## src/rtl/mat_pkg.sv

```systemverilog
// mat_pkg: shared widths and FSM state encoding for the matrix operand feeder
package mat_pkg;
  localparam int OPW = 8;
  localparam int IW = 6;
  localparam int RW = 22;
  typedef enum logic [2:0] {IDLE, ISSUE, DRAIN, WAIT_RES, WRITE, FIN} state_e;
endpackage

```

## src/rtl/mat_index_counter.sv

```systemverilog
// mat_index_counter: nested i/j/k element and term counters with wrap flags
module mat_index_counter
  import mat_pkg::*;
#(
  parameter int M = 4,
  parameter int N = 8,
  parameter int P = 4
) (
  input  logic          clk,
  input  logic          rst,
  input  logic          clr_i,
  input  logic          inc_k_i,
  input  logic          inc_ij_i,
  output logic [IW-1:0] i_o,
  output logic [IW-1:0] j_o,
  output logic [IW-1:0] k_o,
  output logic          k_last_o,
  output logic          j_last_o,
  output logic          i_last_o
);
  logic [IW-1:0] i_q, j_q, k_q, i_d, j_d, k_d;
  assign k_last_o = k_q == IW'(N - 1);
  assign j_last_o = j_q == IW'(P - 1);
  assign i_last_o = i_q == IW'(M - 1);
  assign i_o = i_q;
  assign j_o = j_q;
  assign k_o = k_q;
  // k steps per issued pair; j steps per written element and carries into i
  always_comb begin
    k_d = clr_i ? '0 : inc_k_i ? (k_last_o ? '0 : k_q + IW'(1)) : k_q;
    j_d = clr_i ? '0 : inc_ij_i ? (j_last_o ? '0 : j_q + IW'(1)) : j_q;
    i_d = clr_i ? '0 : (inc_ij_i && j_last_o) ? (i_last_o ? '0 : i_q + IW'(1)) : i_q;
  end
  // counter registers
  always_ff @(posedge clk) begin
    if (rst) begin
      i_q <= '0;
      j_q <= '0;
      k_q <= '0;
    end else begin
      i_q <= i_d;
      j_q <= j_d;
      k_q <= k_d;
    end
  end
endmodule

```

## src/rtl/mat_operand_feeder.sv

```systemverilog
// mat_operand_feeder: sequences A/B operand reads into a MAC and writes back C = A*B
// Optional perf_cycles busy-cycle counter enabled by MAT_FEEDER_PERF_CNT_EN.
module mat_operand_feeder
  import mat_pkg::*;
#(
  parameter int M = 4,
  parameter int N = 8,
  parameter int P = 4,
  parameter int AW = 12,
  parameter int RES_LAT = 2
) (
  input  logic           clk,
  input  logic           rst,
  input  logic           go,
  output logic           busy,
  output logic           finished,
  output logic [AW-1:0]  a_addr,
  output logic [AW-1:0]  b_addr,
  input  logic [OPW-1:0] a_rdata,
  input  logic [OPW-1:0] b_rdata,
  output logic [OPW-1:0] mac_a,
  output logic [OPW-1:0] mac_b,
  output logic [IW-1:0]  mac_q,
  output logic           mac_start,
  output logic           mac_done,
  input  logic [RW-1:0]  mac_result,
  output logic           res_we,
  output logic [AW-1:0]  res_addr,
  output logic [RW-1:0]  res_wdata
`ifdef MAT_FEEDER_PERF_CNT_EN
  ,
  output logic [15:0]    perf_cycles
`endif
);
  state_e state_q, state_d;
  logic [2:0] cnt_q, cnt_d;
  logic clr, inc_k, inc_ij, cap, issue;
  logic [IW-1:0] i, j, k;
  logic k_last, j_last, i_last;
  logic [AW-1:0] a_addr_q, b_addr_q, res_addr_q;
  logic [RW-1:0] res_q;
  logic v1_q, l1_q, l2_q;
  logic [IW-1:0] k1_q;
  logic [OPW-1:0] mac_a_q, mac_b_q;
  logic [IW-1:0] mac_q_q;
  logic mac_start_q, mac_done_q;

  mat_index_counter #(.M(M), .N(N), .P(P)) u_idx (
    .clk      (clk),
    .rst      (rst),
    .clr_i    (clr),
    .inc_k_i  (inc_k),
    .inc_ij_i (inc_ij),
    .i_o      (i),
    .j_o      (j),
    .k_o      (k),
    .k_last_o (k_last),
    .j_last_o (j_last),
    .i_last_o (i_last)
  );

  assign issue     = state_q == ISSUE;
  assign busy      = state_q != IDLE && state_q != FIN;
  assign finished  = state_q == FIN;
  assign res_we    = state_q == WRITE;
  assign a_addr    = issue ? AW'(i) * AW'(N) + AW'(k) : a_addr_q;
  assign b_addr    = issue ? AW'(k) * AW'(P) + AW'(j) : b_addr_q;
  assign res_addr  = res_addr_q;
  assign res_wdata = res_q;
  assign mac_a     = mac_a_q;
  assign mac_b     = mac_b_q;
  assign mac_q     = mac_q_q;
  assign mac_start = mac_start_q;
  assign mac_done  = mac_done_q;

  // next state; cnt_q times DRAIN and WAIT_RES from the cycle the state was entered
  always_comb begin
    state_d = state_q;
    clr = 1'b0;
    inc_k = 1'b0;
    inc_ij = 1'b0;
    cap = 1'b0;
    case (state_q)
      IDLE: if (go) begin
        state_d = ISSUE;
        clr = 1'b1;
      end
      ISSUE: begin
        inc_k = 1'b1;
        if (k_last) state_d = DRAIN;
      end
      DRAIN: if (cnt_q == 3'd1) state_d = WAIT_RES;
      WAIT_RES: if (cnt_q == 3'(RES_LAT - 1)) begin
        state_d = WRITE;
        cap = 1'b1;
      end
      WRITE: begin
        inc_ij = 1'b1;
        state_d = (i_last && j_last) ? FIN : ISSUE;
      end
      FIN: state_d = IDLE;
      default: state_d = IDLE;
    endcase
    cnt_d = (state_d == state_q) ? cnt_q + 3'd1 : '0;
  end

  // state, address hold, result capture and the two-stage operand pipeline
  always_ff @(posedge clk) begin
    if (rst) begin
      state_q     <= IDLE;
      cnt_q       <= '0;
      a_addr_q    <= '0;
      b_addr_q    <= '0;
      res_addr_q  <= '0;
      res_q       <= '0;
      v1_q        <= 1'b0;
      l1_q        <= 1'b0;
      k1_q        <= '0;
      l2_q        <= 1'b0;
      mac_a_q     <= '0;
      mac_b_q     <= '0;
      mac_q_q     <= '0;
      mac_start_q <= 1'b0;
      mac_done_q  <= 1'b0;
    end else begin
      state_q     <= state_d;
      cnt_q       <= cnt_d;
      a_addr_q    <= a_addr;
      b_addr_q    <= b_addr;
      if (cap) begin
        res_q      <= mac_result;
        res_addr_q <= AW'(i) * AW'(P) + AW'(j);
      end
      v1_q        <= issue;
      l1_q        <= issue && k_last;
      k1_q        <= k;
      l2_q        <= l1_q;
      mac_a_q     <= v1_q ? a_rdata : '0;
      mac_b_q     <= v1_q ? b_rdata : '0;
      mac_q_q     <= v1_q ? k1_q : '0;
      mac_start_q <= v1_q && k1_q == '0;
      mac_done_q  <= l2_q;
    end
  end

`ifdef MAT_FEEDER_PERF_CNT_EN
  logic [15:0] perf_q;
  assign perf_cycles = perf_q;
  // busy-cycle counter, restarted by an accepted go, saturating at all ones
  always_ff @(posedge clk) begin
    if (rst || (state_q == IDLE && go)) perf_q <= '0;
    else if (busy && perf_q != 16'hFFFF) perf_q <= perf_q + 16'd1;
  end
`endif
endmodule

```

## config.mk

```make
export PLATFORM = ihp-sg13g2
export DESIGN_NAME = mat_operand_feeder
export DESIGN_NICKNAME = d
export VERILOG_FILES = /design/src/rtl/mat_pkg.sv /design/src/rtl/mat_index_counter.sv /design/src/rtl/mat_operand_feeder.sv
export SDC_FILE = /design/constraint.sdc
export NUM_CORES = 1
export LEC_CHECK = 0
export ABC_AREA = 1
export BUFFER_PORTS_ARGS = -buffer_cell sg13g2_buf_4
export CORE_MARGIN = 25
export CORE_UTILIZATION = 30
export DETAILED_ROUTE_END_ITERATION = 12
export PLACE_DENSITY_LB_ADDON = 0.25
export REMOVE_ABC_BUFFERS = 1
export SKIP_CTS_REPAIR_TIMING = 1
export SYNTH_ARGS = -nofsm -noshare
export SYNTH_HDL_FRONTEND = slang
export SYNTH_SLANG_ARGS = --single-unit
```

## constraint.sdc

```tcl
create_clock -name clk -period 2.3 [get_ports clk]
set_clock_uncertainty 0.15 [all_clocks]
set_input_delay 0.46 -clock clk [delete_from_list [all_inputs] [get_ports clk]]
set_output_delay 0.46 -clock clk [all_outputs]
set_load 0.05 [all_outputs]
```

## ihp-sg13g2_excerpts/config.mk

```make
# Excerpt of ihp-sg13g2/config.mk
# The design's config.mk overrides what is set with ?=.
export DONT_USE_CELLS += \
sg13g2_lgcp_1 \
sg13g2_sighold \
sg13g2_slgcp_1 \
sg13g2_dfrbp_2
export IO_PLACER_V ?= Metal2
export IO_PLACER_H ?= Metal3
export MIN_ROUTING_LAYER    ?= Metal2
export MAX_ROUTING_LAYER    ?= Metal5
```

## ihp-sg13g2_excerpts/tech.lef

```lef
# Excerpt of ihp-sg13g2/lef/sg13g2_tech.lef
LAYER Metal2
  TYPE ROUTING ;
  DIRECTION VERTICAL ;
  PITCH 0.48 ;
  WIDTH 0.20 ;
END Metal2
LAYER Metal3
  TYPE ROUTING ;
  DIRECTION HORIZONTAL ;
  PITCH 0.42 ;
  WIDTH 0.20 ;
END Metal3
LAYER Metal4
  TYPE ROUTING ;
  DIRECTION VERTICAL ;
  PITCH 0.48 ;
  WIDTH 0.20 ;
END Metal4
LAYER Metal5
  TYPE ROUTING ;
  DIRECTION HORIZONTAL ;
  PITCH 0.42 ;
  WIDTH 0.20 ;
END Metal5
# Excerpt of ihp-sg13g2/lef/sg13g2_stdcell.lef
SITE CoreSite
  CLASS CORE ;
  SIZE 0.48 BY 3.78 ;
END CoreSite
```

## ihp-sg13g2_excerpts/setRC.tcl

```tcl
# Excerpt of ihp-sg13g2/setRC.tcl
# Resistance in kohm and capacitance in pF, per um of wire. Final timing uses extracted values instead.
set_layer_rc -layer Metal2 -resistance 2.53519E-03 -capacitance 1.69121E-04
set_layer_rc -layer Metal3 -resistance 1.54329E-03 -capacitance 1.82832E-04
set_layer_rc -layer Metal4 -resistance 6.31424E-04 -capacitance 1.66454E-04
set_layer_rc -layer Metal5 -resistance 6.84051E-04 -capacitance 8.57431E-05
set_wire_rc -signal -resistance 2.07259E-03 -capacitance 1.73072E-04
set_wire_rc -clock -resistance 2.48603E-03 -capacitance 1.44812E-04
```

## ihp-sg13g2_excerpts/cells.lib

```liberty
/* Parts of the Liberty data used for synthesis and timing (excerpt, values as in the source).
   Cells: for some kinds of gate, the type with the most total area after synthesis (run 1). It also
   covers part of the worst setup path after layout (run 1). Delay tables are given for some arcs of
   that path, cut to the rows and columns near its slews and loads. Where several tables fit an
   arc's edges, the slowest sets its delay; tables that set no delay on this path are left out.
   Other cells, attributes and tables are omitted. */
/* ihp-sg13g2/lib/sg13g2_stdcell_typ_1p20V_25C.lib */
library (sg13g2_stdcell_typ_1p20V_25C) {
  delay_model : table_lookup;
  capacitive_load_unit (1,pf);
  leakage_power_unit : "1pW";
  time_unit : "1ns";
  voltage_unit : "1V";
  nom_temperature : 25;
  nom_voltage : 1.2;
  operating_conditions (sg13g2_stdcell_typ_1p20V_25C) {
    process : 1;
    temperature : 25;
    voltage : 1.2;
  }
  lu_table_template (TIMING_DELAY_7x7ds1) {
    variable_1 : input_net_transition;
    variable_2 : total_output_net_capacitance;
  }
  cell (sg13g2_a21oi_1) {
    area : 9.072;
    cell_leakage_power : 114.477;
    pin (Y) {
      direction : "output";
      function : "!((A1*A2)+B1)";
    }
    pin (A1) {
      direction : "input";
      capacitance : 0.00301392;
    }
    pin (A2) {
      direction : "input";
      capacitance : 0.00304949;
    }
    pin (B1) {
      direction : "input";
      capacitance : 0.00287829;
    }
  }
  cell (sg13g2_buf_4) {
    area : 14.5152;
    pin (X) {
      direction : "output";
      function : "A";
      timing () {
        related_pin : "A";
        timing_sense : positive_unate;
        timing_type : combinational;
        cell_rise (TIMING_DELAY_7x7ds1) {
          index_1 ("0.0186, 0.0966");
          index_2 ("0.001, 0.0936");
          values ( \
            "0.0708627, 0.146472", \
            "0.112562, 0.189354" \
          );
        }
      }
    }
    pin (A) {
      direction : "input";
      capacitance : 0.00370215;
    }
  }
  cell (sg13g2_dfrbpq_1) {
    area : 48.9888;
    cell_leakage_power : 510.516;
    pin (Q) {
      direction : "output";
      function : "IQ";
      timing () {
        related_pin : "CLK";
        timing_sense : non_unate;
        timing_type : rising_edge;
        cell_rise (TIMING_DELAY_7x7ds1) {
          index_1 ("0.0186, 0.0966, 0.174");
          index_2 ("0.0234, 0.039");
          values ( \
            "0.221556, 0.264872", \
            "0.259702, 0.303134", \
            "0.28525, 0.328671" \
          );
        }
      }
    }
    pin (CLK) {
      direction : "input";
      capacitance : 0.00276968;
    }
    pin (D) {
      direction : "input";
      capacitance : 0.00141962;
    }
    pin (RESET_B) {
      direction : "input";
      capacitance : 0.00508666;
    }
    ff (IQ,IQN) {
      clear : "RESET_B'";
      clocked_on : "CLK";
      next_state : "D";
    }
  }
  cell (sg13g2_inv_1) {
    area : 5.4432;
    pin (Y) {
      direction : "output";
      function : "!(A)";
      timing () {
        related_pin : "A";
        timing_sense : negative_unate;
        timing_type : combinational;
        cell_rise (TIMING_DELAY_7x7ds1) {
          index_1 ("0.0186, 0.0966, 0.174");
          index_2 ("0.001, 0.0234");
          values ( \
            "0.0205647, 0.0848969", \
            "0.0398334, 0.127379", \
            "0.0494593, 0.16103" \
          );
        }
      }
    }
    pin (A) {
      direction : "input";
      capacitance : 0.00286745;
    }
  }
  cell (sg13g2_nand2_1) {
    area : 7.2576;
    cell_leakage_power : 81.2456;
    pin (Y) {
      direction : "output";
      function : "!(A*B)";
    }
    pin (A) {
      direction : "input";
      capacitance : 0.00288593;
    }
    pin (B) {
      direction : "input";
      capacitance : 0.00297812;
    }
  }
  cell (sg13g2_nand4_1) {
    area : 10.8864;
    pin (Y) {
      direction : "output";
      function : "!(A*B*C*D)";
      timing () {
        related_pin : "A";
        timing_sense : negative_unate;
        timing_type : combinational;
        cell_fall (TIMING_DELAY_7x7ds1) {
          index_1 ("0.0966, 0.174, 0.3294");
          index_2 ("0.001, 0.0234, 0.039");
          values ( \
            "0.0832838, 0.269501, 0.392465", \
            "0.101703, 0.302745, 0.426483", \
            "0.128065, 0.362824, 0.492718" \
          );
        }
      }
    }
    pin (A) {
      direction : "input";
      capacitance : 0.00287103;
    }
    pin (B) {
      direction : "input";
      capacitance : 0.00301034;
    }
    pin (C) {
      direction : "input";
      capacitance : 0.00302907;
    }
    pin (D) {
      direction : "input";
      capacitance : 0.00299934;
    }
  }
  cell (sg13g2_o21ai_1) {
    area : 9.072;
    pin (Y) {
      direction : "output";
      function : "!((A1+A2)*B1)";
      timing () {
        related_pin : "B1";
        timing_sense : negative_unate;
        timing_type : combinational;
        when : "(!A1 * A2)";
        cell_fall (TIMING_DELAY_7x7ds1) {
          index_1 ("0.0186, 0.0966, 0.174");
          index_2 ("0.001, 0.0234, 0.039");
          values ( \
            "0.0305325, 0.125421, 0.189685", \
            "0.0513187, 0.164905, 0.230136", \
            "0.0623565, 0.198658, 0.268314" \
          );
        }
      }
    }
    pin (A1) {
      direction : "input";
      capacitance : 0.00337155;
    }
    pin (A2) {
      direction : "input";
      capacitance : 0.0033406;
    }
    pin (B1) {
      direction : "input";
      capacitance : 0.00320963;
    }
  }
}
```

* Word level (Yosys, flattened, before mapping)
Cells that the tools add are included.
Widths: inputs -> output; s select.
** Word-level totals
- Bits in read-only memories :: 0
- RAM bits :: 0
- Output and inout bits :: 85
- Register bits :: 115
- Bits in latches :: 0
- Memories :: 0
- Word-level logic and storage cells :: 66
** Cells by class
- Shift operators :: 0
- Div/mod/pow operators :: 0
- Add/sub/neg operators :: 7
- Multipliers :: 0
- Reduce and logical (&&, ||, !) cells :: 11
- Equal/unequal tests :: 11
- Mux-type cells :: 17
- Bitwise logic cells :: 2
- Order comparisons :: 0
** Operator list (count)
- $mux 12 :: 2
- $add 6x1->6 const B :: 3
- $add 8x6->9 :: 2
- $mux 6 :: 3
- $mux 3 :: 5
- $pmux 3 s5 :: 1
- $eq 6x2->1 const B :: 2
- $add 9x6->10 :: 1
- $eq 3x1->1 const B :: 2
- $eq 3x2->1 const B :: 2
- $eq 3x3->1 const B :: 2
- $eq 6x3->1 const B :: 1
- $logic_not 6->1 :: 1
- $mux 1 :: 6
- $reduce_or 2->1 :: 3
- $logic_and 1x1->1 :: 5
- $add 3x1->3 const B :: 1
- $eq 3x3->1 :: 1
- $logic_not 3->1 :: 1
- $ne 3x3->1 const B :: 1
- $reduce_bool 3->1 :: 1
- $not 1->1 :: 2

* Longest topological paths before layout
Gate-level depths: netlist (run 1).
- Word-level depth :: 7
- Depth in mapped cells :: 11
- Depth with buffers taken out :: 10

* Cells and area by module
A second synthesis (run 1) with hierarchy kept.
** Second synthesis, totals
- Cell total of the unflattened synthesis :: 564
- Area, all modules :: 9287.9 um^2
** Modules (own cells, without submodules)
- mat_operand_feeder :: cells each 448, area each 7593.3 um^2, instances 1, seq. area each 4604.9 um^2
- mat_index_counter :: cells each 116, area each 1694.6 um^2, instances 1, seq. area each 881.8 um^2

* Worst setup path after synthesis (run 1)
OpenSTA, ideal clock, no wires.
- Path kind :: register to output
- Start point :: register state_q[2]
- End point :: output port busy
- Data arrival time :: 1223 ps
- Cell stages (with the launch flop) :: 4
- Buffers on the path :: 0
- Slack :: 467 ps
- Cells stage by stage :: dfrbpq_1 -> inv_8 -> nor3_1 -> a21oi_1
** On the way
- Cells in the longest elaborated chain, start to end :: 2
** RTL lines
- start, declared :: RTL line mat_operand_feeder.sv:35 : state_e state_q, state_d;
- start signal, assigned :: RTL line mat_operand_feeder.sv:126 : state_q <= state_d;
- $ne 3x3->1 or $reduce_bool 3->1 (tied branches) :: RTL line mat_operand_feeder.sv:63 : assign busy = state_q != IDLE && state_q != FIN;
- $logic_and 1x1->1 (*) :: RTL line mat_operand_feeder.sv:63
- end, declared :: RTL line mat_operand_feeder.sv:15 : output logic busy,
Mark *: on every way between the ends. The rest lies on a longest branch, timed or not.

* Worst setup path after layout (run 1)
- Start point :: register u_idx.k_q[3] (netlist: u_idx.k_o[3])
- End point :: output port a_addr[9]
** On the way
- Cells in the longest elaborated chain, start to end :: 2
** RTL lines
- start, declared :: RTL line mat_index_counter.sv:21 : logic [IW-1:0] i_q, j_q, k_q, i_d, j_d, k_d;
- start signal, assigned :: RTL line mat_index_counter.sv:43 : k_q <= k_d;
- $add 9x6->10 :: RTL line mat_operand_feeder.sv:66 : assign a_addr = issue ? AW'(i) * AW'(N) + AW'(k) : a_addr_q;
- $mux 12 :: RTL line mat_operand_feeder.sv:66
- end, declared :: RTL line mat_operand_feeder.sv:17 : output logic [AW-1:0] a_addr,
Every way passes these cells.

* Use of the excerpt's cells after synthesis (run 1)
** Cells by type
- dfrbpq_1 :: count 112, area of all instances 5486.7 um^2
- a21oi_1 :: count 52, area of all instances 471.7 um^2
- nand2_1 :: count 64, area of all instances 464.5 um^2
- inv_1 :: count 72, area of all instances 391.9 um^2
- o21ai_1 :: count 40, area of all instances 362.9 um^2
- buf_4 :: count 4, area of all instances 58.1 um^2
- nand4_1 :: count 4, area of all instances 43.5 um^2
- other types (25) :: count 204, area of all instances 2052.1 um^2
- total :: count 552, area of all instances 9331.5 um^2

* Cell delays on the worst setup path of the routed design (run 1)
Loads are pin plus wire capacitance. Wire resistance can move a delay away from a plain table lookup.
** Launch
- Path kind :: register to output
- Launch clock arrival :: 0.2948 ns
** Arcs
- dfrbpq_1 :: arc CLK to Q, transitions rise to rise, wire delay to the input 0.0000 ns, input transition 0.0297 ns, load capacitance 0.0278 pF, cell delay 0.2392 ns, arrival at the output 0.5340 ns
- nand2_1 :: arc A to Y, transitions rise to fall, wire delay to the input 0.0003 ns, input transition 0.1187 ns, load capacitance 0.0144 pF, cell delay 0.1281 ns, arrival at the output 0.6623 ns
- o21ai_1 :: arc A1 to Y, transitions fall to rise, wire delay to the input 0.0001 ns, input transition 0.1065 ns, load capacitance 0.0099 pF, cell delay 0.1621 ns, arrival at the output 0.8244 ns
- nand2_1 :: arc A to Y, transitions rise to fall, wire delay to the input 0.0001 ns, input transition 0.1328 ns, load capacitance 0.0036 pF, cell delay 0.0730 ns, arrival at the output 0.8975 ns
- nand2_1 :: arc A to Y, transitions fall to rise, wire delay to the input 0.0000 ns, input transition 0.0519 ns, load capacitance 0.0206 pF, cell delay 0.0958 ns, arrival at the output 0.9933 ns
- nand4_1 :: arc A to Y, transitions rise to fall, wire delay to the input 0.0004 ns, input transition 0.1006 ns, load capacitance 0.0080 pF, cell delay 0.1430 ns, arrival at the output 1.1367 ns
- nand2_1 :: arc A to Y, transitions fall to rise, wire delay to the input 0.0001 ns, input transition 0.1283 ns, load capacitance 0.0039 pF, cell delay 0.0603 ns, arrival at the output 1.1970 ns
- o21ai_1 :: arc B1 to Y, transitions rise to fall, wire delay to the input 0.0000 ns, input transition 0.0464 ns, load capacitance 0.0085 pF, cell delay 0.0718 ns, arrival at the output 1.2689 ns
- inv_1 :: arc A to Y, transitions fall to rise, wire delay to the input 0.0001 ns, input transition 0.0670 ns, load capacitance 0.0049 pF, cell delay 0.0462 ns, arrival at the output 1.3152 ns
- buf_4 :: arc A to X, transitions rise to rise, wire delay to the input 0.0000 ns, input transition 0.0363 ns, load capacitance 0.0530 pF, cell delay 0.1224 ns, arrival at the output 1.4376 ns
** At the end point
- Data arrival time :: 1.4385 ns
- Required time :: 1.6900 ns
- Slack :: 0.2515 ns

==> results of run 1 <==
## per-layer routing
metal   wire [um]  GRT usage
Metal5          0          0
Metal4        229   0.000427
Metal3       8960     0.0865
Metal2       9140      0.110
## power by group through the flow
| stage | Combinational (mW) | Clock (mW) | Sequential, mW |
|---|---|---|---|
| final | 0.270 | 1.58 | 2.68 |
| after global routing | 0.299 | 1.71 | 2.68 |
| after CTS | 0.274 | 1.64 | 2.68 |
| after detailed placement | 0.273 | 0 | 2.71 |
| after global placement | 0.273 | 0 | 2.71 |
| after floorplan | 0.143 | 0 | 2.72 |
## registers in the layout (all words and copies together), names as in the netlist, 3 cells and up
signal / cells
res_addr: 9
k1_q: 6
u_idx.k_o: 6
u_idx.i_o: 6
mac_q: 6
a_addr_q: 12
state_q: 3
cnt_q: 3
mac_b: 8
mac_a: 8
res_wdata: 22
u_idx.j_o: 6
b_addr_q: 12
## through the flow
| step | total power, mW | setup WS (ps) | cells | hold slack, ps |
|---|---|---|---|---|
| 2_1_floorplan | 2.86 | 75.6 | 633 | 84.7 |
| 3_3_place_gp | 2.98 | 555 | 798 | 93.3 |
| 3_5_place_dp | 2.98 | 411 | 800 | 97.3 |
| 4_1_cts | 4.59 | 207 | 817 | 100 |
| 5_1_grt | 4.69 | 68.8 | 817 | 111 |
| 6_report | 4.53 | 252 | 817 | 103 |
## area by class of cell
cell class                 count  area [um^2]  area share
clock buffer                  17          749      0.0594
inverter                      78          450      0.0356
multi-input combinational    328         3000       0.237
sequential                   112         5490       0.435
tie                          115          835      0.0661
timing repair buffer         167         2110       0.167
## worst reg2reg max path: cells and delay by family (launching register included)
kind	cells	stage delay (ps)
AOI/OAI and AO/OA	2	130
buffers and inverters	6	730
DFF	1	250
and+or+nand+nor	2	480
## cells by family (layout without fill, tap and decap cells)
| kind of cell | Yosys count | in the layout |
|---|---|---|
| other | 2 | 115 |
| multiplexers | 1 | 1 |
| flip-flops | 112 | 112 |
| AND/OR/NAND/NOR | 209 | 209 |
| buffers and inverters | 110 | 262 |
| XOR/XNOR | 16 | 16 |
| AO/OA/AOI/OAI | 102 | 102 |
## cell usage in the layout (no fill, tap or decap)
cell type	count
sg13g2_nand2b_2	1
sg13g2_inv_8	1
sg13g2_tiehi	112
sg13g2_and3_1	2
sg13g2_buf_8	1
sg13g2_mux2_1	1
sg13g2_nand3_1	16
sg13g2_inv_1	72
sg13g2_xnor2_1	11
sg13g2_buf_16	16
sg13g2_nor2_1	54
sg13g2_nand2_1	64
sg13g2_and2_1	1
sg13g2_buf_1	43
sg13g2_xor2_1	5
sg13g2_nor4_1	4
sg13g2_nand2_2	4
sg13g2_tielo	3
sg13g2_buf_4	123
sg13g2_nor4_2	1
sg13g2_buf_2	1
sg13g2_dfrbpq_1	112
sg13g2_nor3_1	22
sg13g2_nand3b_1	3
sg13g2_inv_4	1
sg13g2_a21o_1	10
sg13g2_nor3_2	6
sg13g2_o21ai_1	40
sg13g2_nor2b_1	22
sg13g2_nand2b_1	5
sg13g2_nand4_1	4
sg13g2_inv_2	4
sg13g2_a21oi_1	52
## worst paths after layout
path                                    from            end  slack (ps)  cells past startpoint
worst max-delay path            u_idx.k_o[3]      a_addr[9]         250                      9
worst min-delay path                 k1_q[1]      mac_start         100                      1
worst max register to register    state_q[1]  res_wdata[13]         440                     10
worst min register to register       k1_q[1]      mac_start         100                      1
==> impl_summary.md, run 1 <==
Status
The flow ran to the end, but the final reports show violations. The final reports fail on fanout limit.

Yosys
The netlist area before placement is 9330 um^2. The biggest area contributor in the post-synthesis netlist is sg13g2_dfrbpq_1. The main combinational cell family by area after synthesis is simple AND/OR/NAND/NOR gates. The commonest cells after synthesis are sg13g2_dfrbpq_1, sg13g2_inv_1, sg13g2_nand2_1, sg13g2_nor2_1, sg13g2_a21oi_1. The area fraction in and, or, nand and nor cells after synthesis is 0.191. Yosys attributes the largest share of cell area to sg13g2_dfrbpq_1, sg13g2_a21oi_1, sg13g2_nand2_1. The post-synthesis mux area share is 0.00194. The main flop type after synthesis is sg13g2_dfrbpq_1. The total of warnings raised by yosys is 1. Synthesis produced a netlist whose cell count is 552.

The library cell with the highest instance count after synthesis is sg13g2_dfrbpq_1. The average cell area after synthesis is 16.9 um^2. The share of the Yosys chip area taken by registers is 0.588.

The xor/xnor share of the synthesized area is 0.0249. The share of synthesized area in the top cell type comes to 0.588. The number of different library cells used by synthesis comes to 32. The fraction of the mapped netlist area in compound gates came to 0.103.

The total of flip-flops plus latches after synthesis is 112.

Setup path
The required time at the worst-slack endpoint is 1690 ps. Traced cell by cell, the critical path runs through nand2_1 > o21ai_1 > nand2_1 > nand2_1 > nand4_1 > nand2_1 > o21ai_1 > inv_1 > buf_4. Data arrives at the worst endpoint at 1440 ps. For this design, the slowest cell found on the critical path is sg13g2_dfrbpq_1. The kind of start point of the critical path is a flip-flop. The largest driver fanout on the critical path is 6. The type of destination of the critical path is a primary output. By instance count, the cell type seen most on the critical path is sg13g2_nand2_1. In this design, the largest share of critical-path delay is due to simple AND/OR/NAND/NOR gates. The stage delay of the slowest cell on the critical path is 240 ps. The critical path is of the flip-flop to primary output type. The critical path contains buffers and inverters numbering 2 combined.

Drt
The remaining number of nets flagged by the antenna check after routing is 0. The detailed-router iteration count before antenna repair is 4. After the first detailed-routing iteration, the DRC count stood at 138. Using the TritonRoute via totals, the vias-per-cell ratio works out to 4.89. The routed wire length is 18.3 mm. The final route contains 3,995 vias. After detailed routing, the number of remaining DRC violations is 0. Dividing the detail-routed wire length by the instance count gives 22.4 um.

Pwr
The fraction of power spent switching nets is 0.158. Internal power comes to 3.82 mW. For this design the static power due to leakage is 1190 nW. The proportion of power drawn by the clock network is 0.349. The maximum vdd drop is 13.1 mV.

The sequential power share is 0.591. Power spread over the standard cell area amounts to 359 nW/um^2. The share of total power dissipated in combinational logic is 0.060. The switching power summed over all nets is 715 uW.

Clock tree
The number of H-tree levels is 4. The clock net in this run drives a total of 112 sinks. The buffer type at the clock tree root is sg13g2_buf_8. The clock reaches the later pin of the worst-skew pair after 300 ps. The post-CTS clock slew at the launch and capture registers of the worst setup and hold paths is 30 ps. TritonCTS built the clock tree. The number of buffers created by CTS is 17. The longest clock path from root to sink contains 2 buffers.

Global route
Across every metal layer, demand over resource in global routing totals 0.0487. The largest net degree at the start of global routing is 17. The wire length of the first global-routing pass is 28.0 mm.

The via count of the first global-routing pass was 4,181. The total congestion overflow after global routing is 0. The initial antenna violation count is 0.

Floorplanning
The vertical die dimension is 226 um. The core footprint is 30,500 um^2. During tapcell insertion the tool placed 0 well taps. The number of placed I/O pins is 126. The die covers 51,200 um^2. The number of rows in the core area is 46. The die is 226 um wide. The initial utilization of the core area, before any placement, comes to 0.305.

Place
The cell area after placement is 11,900 um^2. At the end of routability-driven placement, the weighted congestion stood at 0.555. The count of buffers added on input and output ports is 122.

The half-perimeter wire length of the detailed placement result is 14.9 mm.

Layout
The layout-stage area growth over the synthesis result is 35.3%. The post-route cell area is 12,600 um^2. The final standard cell utilization of the core is 0.413. The final-layout fill cell count is 1,914.

The repair_antennas step left the layout with diodes totalling 0. Of the cells placed in the final design, the portion with a size suffix greater than 1 is 0.195. For this run, the post-layout net count is 860.

Timing
The max-slew violation count came to 0. The max-fanout violation count is 1. Setup repair after global routing left no endpoint under its margin. The total of endpoints with negative setup slack in the final report is 0. The worst path in the final design needs a cycle of 2050 ps, including I/O delays and setup.

The share of the clock period used by the worst path is 0.891. Headroom to the max-slew limit came out at 0.869. The count of endpoints failing hold in the final timing report is 0.

Derived from the worst setup path, the maximum achievable clock frequency is 0.488 GHz. The transition time of the tightest slew-check pin is 328 ps. The setup TNS is 0 ps.

Min path
In this run the worst hold path is classified as flip-flop to flip-flop.

Flow run
Max-cap violations in this run came to 0.
(Power assumes the default switching activity.)
==> inputs of run 2 (changes only) <==
==> constraint.sdc (replaced) <==
create_clock -name clk -period 2 [get_ports clk]
set_clock_uncertainty 0.15 [all_clocks]
set_input_delay 0.4 -clock clk [delete_from_list [all_inputs] [get_ports clk]]
set_output_delay 0.4 -clock clk [all_outputs]
set_load 0.05 [all_outputs]
==> impl_summary.md, run 2 (synthesis gave the netlist of run 1 again) <==
Status
Result of the run: finished with violations (unchanged). Violated checks: fanout limit (unchanged).

Floorplanning
The number of placed I/O pins came to 126 (unchanged). The core footprint is 30,500 um^2 (unchanged). The number of rows in the core area is 46 (unchanged).

The effective utilization at floorplan is 0.305 (unchanged). The vertical die dimension is 226 um (unchanged). The area of the die is 51,200 um^2 (unchanged). The total number of tap cells was 0 (unchanged).

The x dimension of the die is 226 um (unchanged).

Global route
The combined global-route utilization of all metal layers is 0.0488 (was 0.0487). The total congestion overflow after global routing is 0 (unchanged). The largest net degree at the start of global routing is 17 (unchanged). The via count of the first global-routing pass is 4,189 (was 4,181).

The initial antenna violation count is 0 (unchanged). The wire length of the first global-routing pass is 28.1 mm (was 28.0 mm).

Layout
The leading cell type in the layout, fill and taps excluded is sg13g2_buf_4 (unchanged). The layout-stage area growth over the synthesis result came to 35.9% (was 35.3%). The antenna cell count is 0 (unchanged). The fraction of final layout cells with drive strength greater than 1 is 0.220 (was 0.195).

The post-route cell area is 12,700 um^2 (was 12,600 um^2). The final standard cell utilization of the core is 0.415 (was 0.413). Most frequent cells in the layout: sg13g2_buf_4, sg13g2_tiehi, sg13g2_dfrbpq_1 (was sg13g2_buf_4, sg13g2_dfrbpq_1, sg13g2_tiehi). The number of nets in the final layout came to 857 (was 860). The number of flip-flops in the largest register is 22 (unchanged).

Clock tree
The buffer type at the clock tree root is sg13g2_buf_8 (unchanged). The number of sinks driven by the clock tree is 112 (unchanged). The clock tree from TritonCTS was done (unchanged). The post-CTS clock slew at the launch and capture registers of the worst setup and hold paths is 30 ps (about the same). The clock latency on the worst-skew pair came to 300 ps (about the same). The number of buffers between clock root and the deepest sink was 2 (unchanged). The number of H-tree levels was 4 (unchanged). The number of buffers created by CTS is 17 (unchanged).

Drt
The remaining number of nets flagged by the antenna check after routing is 0 (unchanged). The detailed-route wire length per cell is 22.5 um (was 22.4 um). The top routing layer in use is Metal4 (unchanged). The total length of routed Metal3 wires was 9.10 mm (was 8.96 mm).

The via count normalized by instance count is 4.81 (was 4.89). The violation count after the first detailed-route iteration is 134 (was 138). The post-detailed-route DRC marker count is 0 (unchanged). The via count of the routed design is 3,916 (was 3,995). The detailed-router iteration count before antenna repair is 4 (unchanged). The Metal4 layer wire length in the routed design came to 193 um (was 229 um). The total routed wire length on the Metal2 layer is 9.01 mm (was 9.14 mm). The routed wire length is 18.3 mm (about the same).

Place
The weighted congestion at the end of routability-driven global placement is 0.552 (was 0.555). The count of port buffers added during placement is 122 (unchanged). The cell area after placement was 11,800 um^2 (was 11,900 um^2). The half-perimeter wire length of the detailed placement result is 14.8 mm (was 14.9 mm).

Setup path
The cell type with the highest occurrence count on the critical path is sg13g2_buf_2 (was sg13g2_nand2_1). The arrival time at the worst endpoint was 1320 ps (was 1440 ps). The buffering stage count on the worst path with inverters included is 5 (was 2). The stage delay of the slowest cell on the critical path was 250 ps (was 240 ps). The slowest cell on the critical path was sg13g2_dfrbpq_1 (unchanged). The cell family contributing the most delay on the critical path was buffers and inverters (was simple AND/OR/NAND/NOR gates). The kind of start point of the critical path was a flip-flop (unchanged). The required time at the worst-slack endpoint was 1450 ps (was 1690 ps). The type of destination of the critical path is a primary output (unchanged). The startpoint-to-endpoint class of the critical path is flip-flop to primary output (unchanged). The largest driver fanout on the critical path is 8 (was 6).

Cells along the critical path: nor3_2 > buf_2 > buf_8 > buf_2 > nor2_1 > a21o_1 > inv_1 > buf_4 (was nand2_1 > o21ai_1 > nand2_1 > nand2_1 > nand4_1 > nand2_1 > o21ai_1 > inv_1 > buf_4).

Timing
The max-slew violation count came to 0 (unchanged). The worst slew margin relative to its limit is 0.863 (was 0.869). The transition time of the tightest slew-check pin was 344 ps (was 328 ps).

The clock period could shrink to 1870 ps. The setup TNS is 0 ps (unchanged). The max-fanout violation count is 1 (unchanged). Setup repair after global routing missed its margin: false (unchanged). Timing would allow up to 0.535 GHz.

The total of endpoints with negative setup slack in the final report is 0 (unchanged). The count of endpoints failing hold in the final timing report came to 0 (unchanged). Of the available clock period, the critical path in the final layout requires 0.935.

Flow run
The max-cap check violation count is 0 (unchanged).

Pwr
The leakage power figure is 1190 nW (about the same). The cell area power density is 413 nW/um^2 (was 359 nW/um^2). The maximum vdd drop is 8.57 mV (was 13.1 mV).

Min path
The class of the tightest hold or removal check is primary input to flip-flop (was flip-flop to flip-flop).
-- run 2: per-layer routing --
| layer | global-route usage | vias to the layer above |
|---|---|---|
| Metal2 | 0.107 | 1648 |
| Metal1 | - | 2247 |
| Metal4 | 0 | 0 |
| Metal5 | 0 | - |
| Metal3 | 0.0892 | 21 |
-- run 2: metrics by stage --
step / hold slack (ps) / cells / power (mW) / setup WS [ps]
2_1_floorplan: 84.7 / 633 / 3.29 / -164
3_3_place_gp: 89.1 / 792 / 3.43 / 325
3_5_place_dp: 96.7 / 792 / 3.43 / 307
4_1_cts: 73.8 / 809 / 5.28 / -24.8
5_1_grt: 62.8 / 814 / 5.40 / 10.1
6_report: 102 / 814 / 5.23 / 130
-- run 2: path summary, 6_finish.rpt --
kind / from / endpoint / slack (ps) / depth (start not counted)
max: state_q[2] / a_addr[1] / 130 / 8
min: b_rdata[1] / mac_b[1] / 100 / 2
max reg2reg: state_q[1] / res_wdata[20] / 510 / 8
min reg2reg: l1_q / l2_q / 110 / 1
-- run 2: area by class of cell --
type	instances	area (um^2)
multi-input cells	328	3010
repair buffers	164	2130
flip-flops and latches	112	5500
clock buffers	17	749
tie cells	115	835
inverters	78	454
fillers	1932	17900
-- run 2: where the power goes --
| part | switching [mW] | internal [mW] |
|---|---|---|
| sequential | 0.00860 | 3.08 |
| combinational | 0.195 | 0.129 |
| clock | 0.622 | 1.20 |
==> inputs of run 3 (changes only) <==
--- a/config.mk
+++ b/config.mk
@@ -10,7 +10,7 @@
 export CORE_MARGIN = 25
 export CORE_UTILIZATION = 30
 export DETAILED_ROUTE_END_ITERATION = 12
-export PLACE_DENSITY_LB_ADDON = 0.25
+export PLACE_DENSITY = 0.5
 export REMOVE_ABC_BUFFERS = 1
 export SKIP_CTS_REPAIR_TIMING = 1
 export SYNTH_ARGS = -nofsm -noshare
==> impl_summary.md, run 3 (synthesis gave the netlist of run 1 again) <==
Drt
The post-detailed-route DRC marker count is 0 (unchanged). The violation count after the first detailed-route iteration is 119 (was 134). The detailed-router iteration count before antenna repair was 4 (unchanged).

The detailed-route wire length per cell came to 23.3 um (was 22.5 um). The Metal4 layer wire length in the routed design was 176 um (was 193 um). The remaining number of nets flagged by the antenna check after routing was 0 (unchanged).

The total routed wire length on the Metal2 layer is 9.83 mm (was 9.01 mm). The routed wire length is 19.2 mm (was 18.3 mm). The total length of routed Metal3 wires is 9.19 mm (was 9.10 mm). The via count normalized by instance count is 4.93 (was 4.81). The via count of the routed design is 4,049 (was 3,916).

Timing
The count of endpoints failing hold in the final timing report is 0 (unchanged). The transition time of the tightest slew-check pin is 332 ps (was 344 ps). The worst slew margin relative to its limit came to 0.868 (was 0.863). The setup TNS is 0 ps (unchanged). The total of endpoints with negative setup slack in the final report is 0 (unchanged). The max-fanout violation count is 1 (unchanged). The maximum frequency from static timing analysis is 0.525 GHz (was 0.535 GHz). The max-slew violation count is 0 (unchanged). The setup slack after layout is 93.5 ps (was 130 ps).

Setup repair after global routing missed its margin: true (was false). The post-layout minimum cycle time is 1910 ps (was 1870 ps). The share of the clock period used by the worst path is 0.953 (was 0.935).

Layout
The number of nets in the final layout is 865 (was 857). The leading cell type in the layout, fill and taps excluded was sg13g2_buf_4 (unchanged). The final-layout fill cell count is 1,890 (was 1,932). The number of flip-flops in the largest register is 22 (unchanged). The fraction of final layout cells with drive strength greater than 1 is 0.214 (was 0.220). The layout-stage area growth over the synthesis result is 36.3% (was 35.9%). The flip-flop and latch area is 5500 um^2 (about the same). The antenna cell count is 0 (unchanged). The filler-free cell count of the finished design came to 822 (was 814). The final standard cell utilization of the core is 0.416 (was 0.415). Most frequent cells in the layout: sg13g2_buf_4, sg13g2_tiehi, sg13g2_dfrbpq_1 (unchanged). The combined area of the multi-input logic cells is 3010 um^2 (about the same).

Floorplanning
The core footprint was 30,500 um^2 (unchanged). The area of the die is 51,200 um^2 (unchanged). The x dimension of the die came to 226 um (unchanged). The effective utilization at floorplan was 0.305 (unchanged). The vertical die dimension was 226 um (unchanged). The number of rows in the core area is 46 (unchanged).

The number of placed I/O pins came to 126 (unchanged). The total number of tap cells came to 0 (unchanged).

Clock tree
The number of buffers created by CTS is 17 (unchanged). The buffer type at the clock tree root is sg13g2_buf_8 (unchanged). The number of buffers between clock root and the deepest sink was 2 (unchanged). The post-CTS clock slew at the launch and capture registers of the worst setup and hold paths is 30 ps (about the same). The clock tree from TritonCTS is done (unchanged). The number of sinks driven by the clock tree came to 112 (unchanged). The number of H-tree levels is 4 (unchanged). The clock latency on the worst-skew pair was 300 ps (about the same).

Setup path
The destination of the worst register-to-register timing path is cnt_q[1] (was res_wdata[20]). The source of the worst register-to-register timing path is u_idx.k_o[4] (was state_q[1]). The type of destination of the critical path is a primary output (unchanged). The register-to-register setup slack is 440 ps (was 510 ps). The kind of start point of the critical path is a flip-flop (unchanged).

The arrival time at the worst endpoint is 1360 ps (was 1320 ps). The startpoint-to-endpoint class of the critical path is flip-flop to primary output (unchanged). The depth of the most critical reg-to-reg path is 8 (unchanged). The largest driver fanout on the critical path was 4 (was 8). The required time at the worst-slack endpoint is 1450 ps (about the same).

Status
Result of the run: finished with violations (unchanged). Violated checks: fanout limit (unchanged).

Global route
The combined global-route utilization of all metal layers is 0.0498 (was 0.0488). The largest net degree at the start of global routing came to 17 (unchanged). The total congestion overflow after global routing is 0 (unchanged). The via count of the first global-routing pass is 4,259 (was 4,189).

The wire length of the first global-routing pass is 28.6 mm (was 28.1 mm). The initial antenna violation count is 0 (unchanged).

Place
The half-perimeter wire length of the detailed placement result is 15.7 mm (was 14.8 mm). The count of port buffers added during placement was 122 (unchanged). The number of placed instances, taps included is 793 (was 792). The weighted congestion at the end of routability-driven global placement was 0.561 (was 0.552).

The worst slack at placement is 235 ps (was 307 ps).

Min path
The number of instances on the worst hold path is 1 (was 2). The startpoint of the worst hold path is k1_q[0] (was b_rdata[1]). The class of the tightest hold or removal check is flip-flop to flip-flop (was primary input to flip-flop).

The endpoint of the worst hold path is mac_start (was mac_b[1]).

Pwr
The cell area power density came to 411 nW/um^2 (was 413 nW/um^2). The leakage power figure is 1190 nW (about the same). The overall power is 5.22 mW (was 5.23 mW). The maximum vdd drop is 5.09 mV (was 8.57 mV).

Flow run
The max-cap check violation count is 0 (unchanged).
## run 3: cell types whose count changed in the layout (fill, tap and decap cells not counted), sizes merged
cell | before | now
buf | 181 | 189
## run 3: report_power, final
group	internal (mW)	switching (mW)	total, mW
clock	1.20	0.617	1.82
combinational	0.127	0.196	0.323
sequential	3.08	0.00899	3.09
## run 3: worst max-delay path by stage
stage                      start        end  slack [ps]  cells past startpoint
finish              u_idx.k_o[4]  a_addr[8]          90                      9
global route        u_idx.k_o[4]  a_addr[8]         -40                      9
CTS                 u_idx.k_o[3]  a_addr[8]         -90                      9
detailed placement  u_idx.k_o[3]  a_addr[8]         230                      9
global placement    u_idx.k_o[3]  a_addr[8]         300                      9
floorplan             state_q[2]  b_addr[7]        -160                      6
## run 3: metal layers
| metal | GRT usage | vias to the layer above | part of all wire |
|---|---|---|---|
| Metal1 | - | 2265 | - |
| Metal2 | 0.115 | 1746 | 0.51 |
| Metal3 | 0.0868 | 38 | 0.48 |
| Metal4 | 0 | 0 | 0.0092 |
| Metal5 | 0 | - | 0 |
## run 3: worst max-delay path, stage by stage (launching register included)
cell	delay [ps]
sg13g2_dfrbpq_1	220
sg13g2_nor2_2	60
sg13g2_o21ai_1	180
sg13g2_nand2_1	110
sg13g2_nand2_2	70
sg13g2_nand3_1	100
sg13g2_nand2_1	50
sg13g2_nand3_1	110
sg13g2_nand2_2	70
sg13g2_buf_8	90
## run 3: layout make-up
cell class                 count  area share
timing repair buffer         172       0.171
tie                          115      0.0656
inverter                      78      0.0354
sequential                   112       0.432
multi-input combinational    328       0.237
clock buffer                  17      0.0589
## run 3: metrics by stage
step	cell area, um^2	hold slack, ps
6_report	12700	99.3
2_1_floorplan	9770	84.7
3_3_place_gp	11800	91.0
5_1_grt	12700	62.5
3_5_place_dp	11800	92.1
4_1_cts	12600	73.1
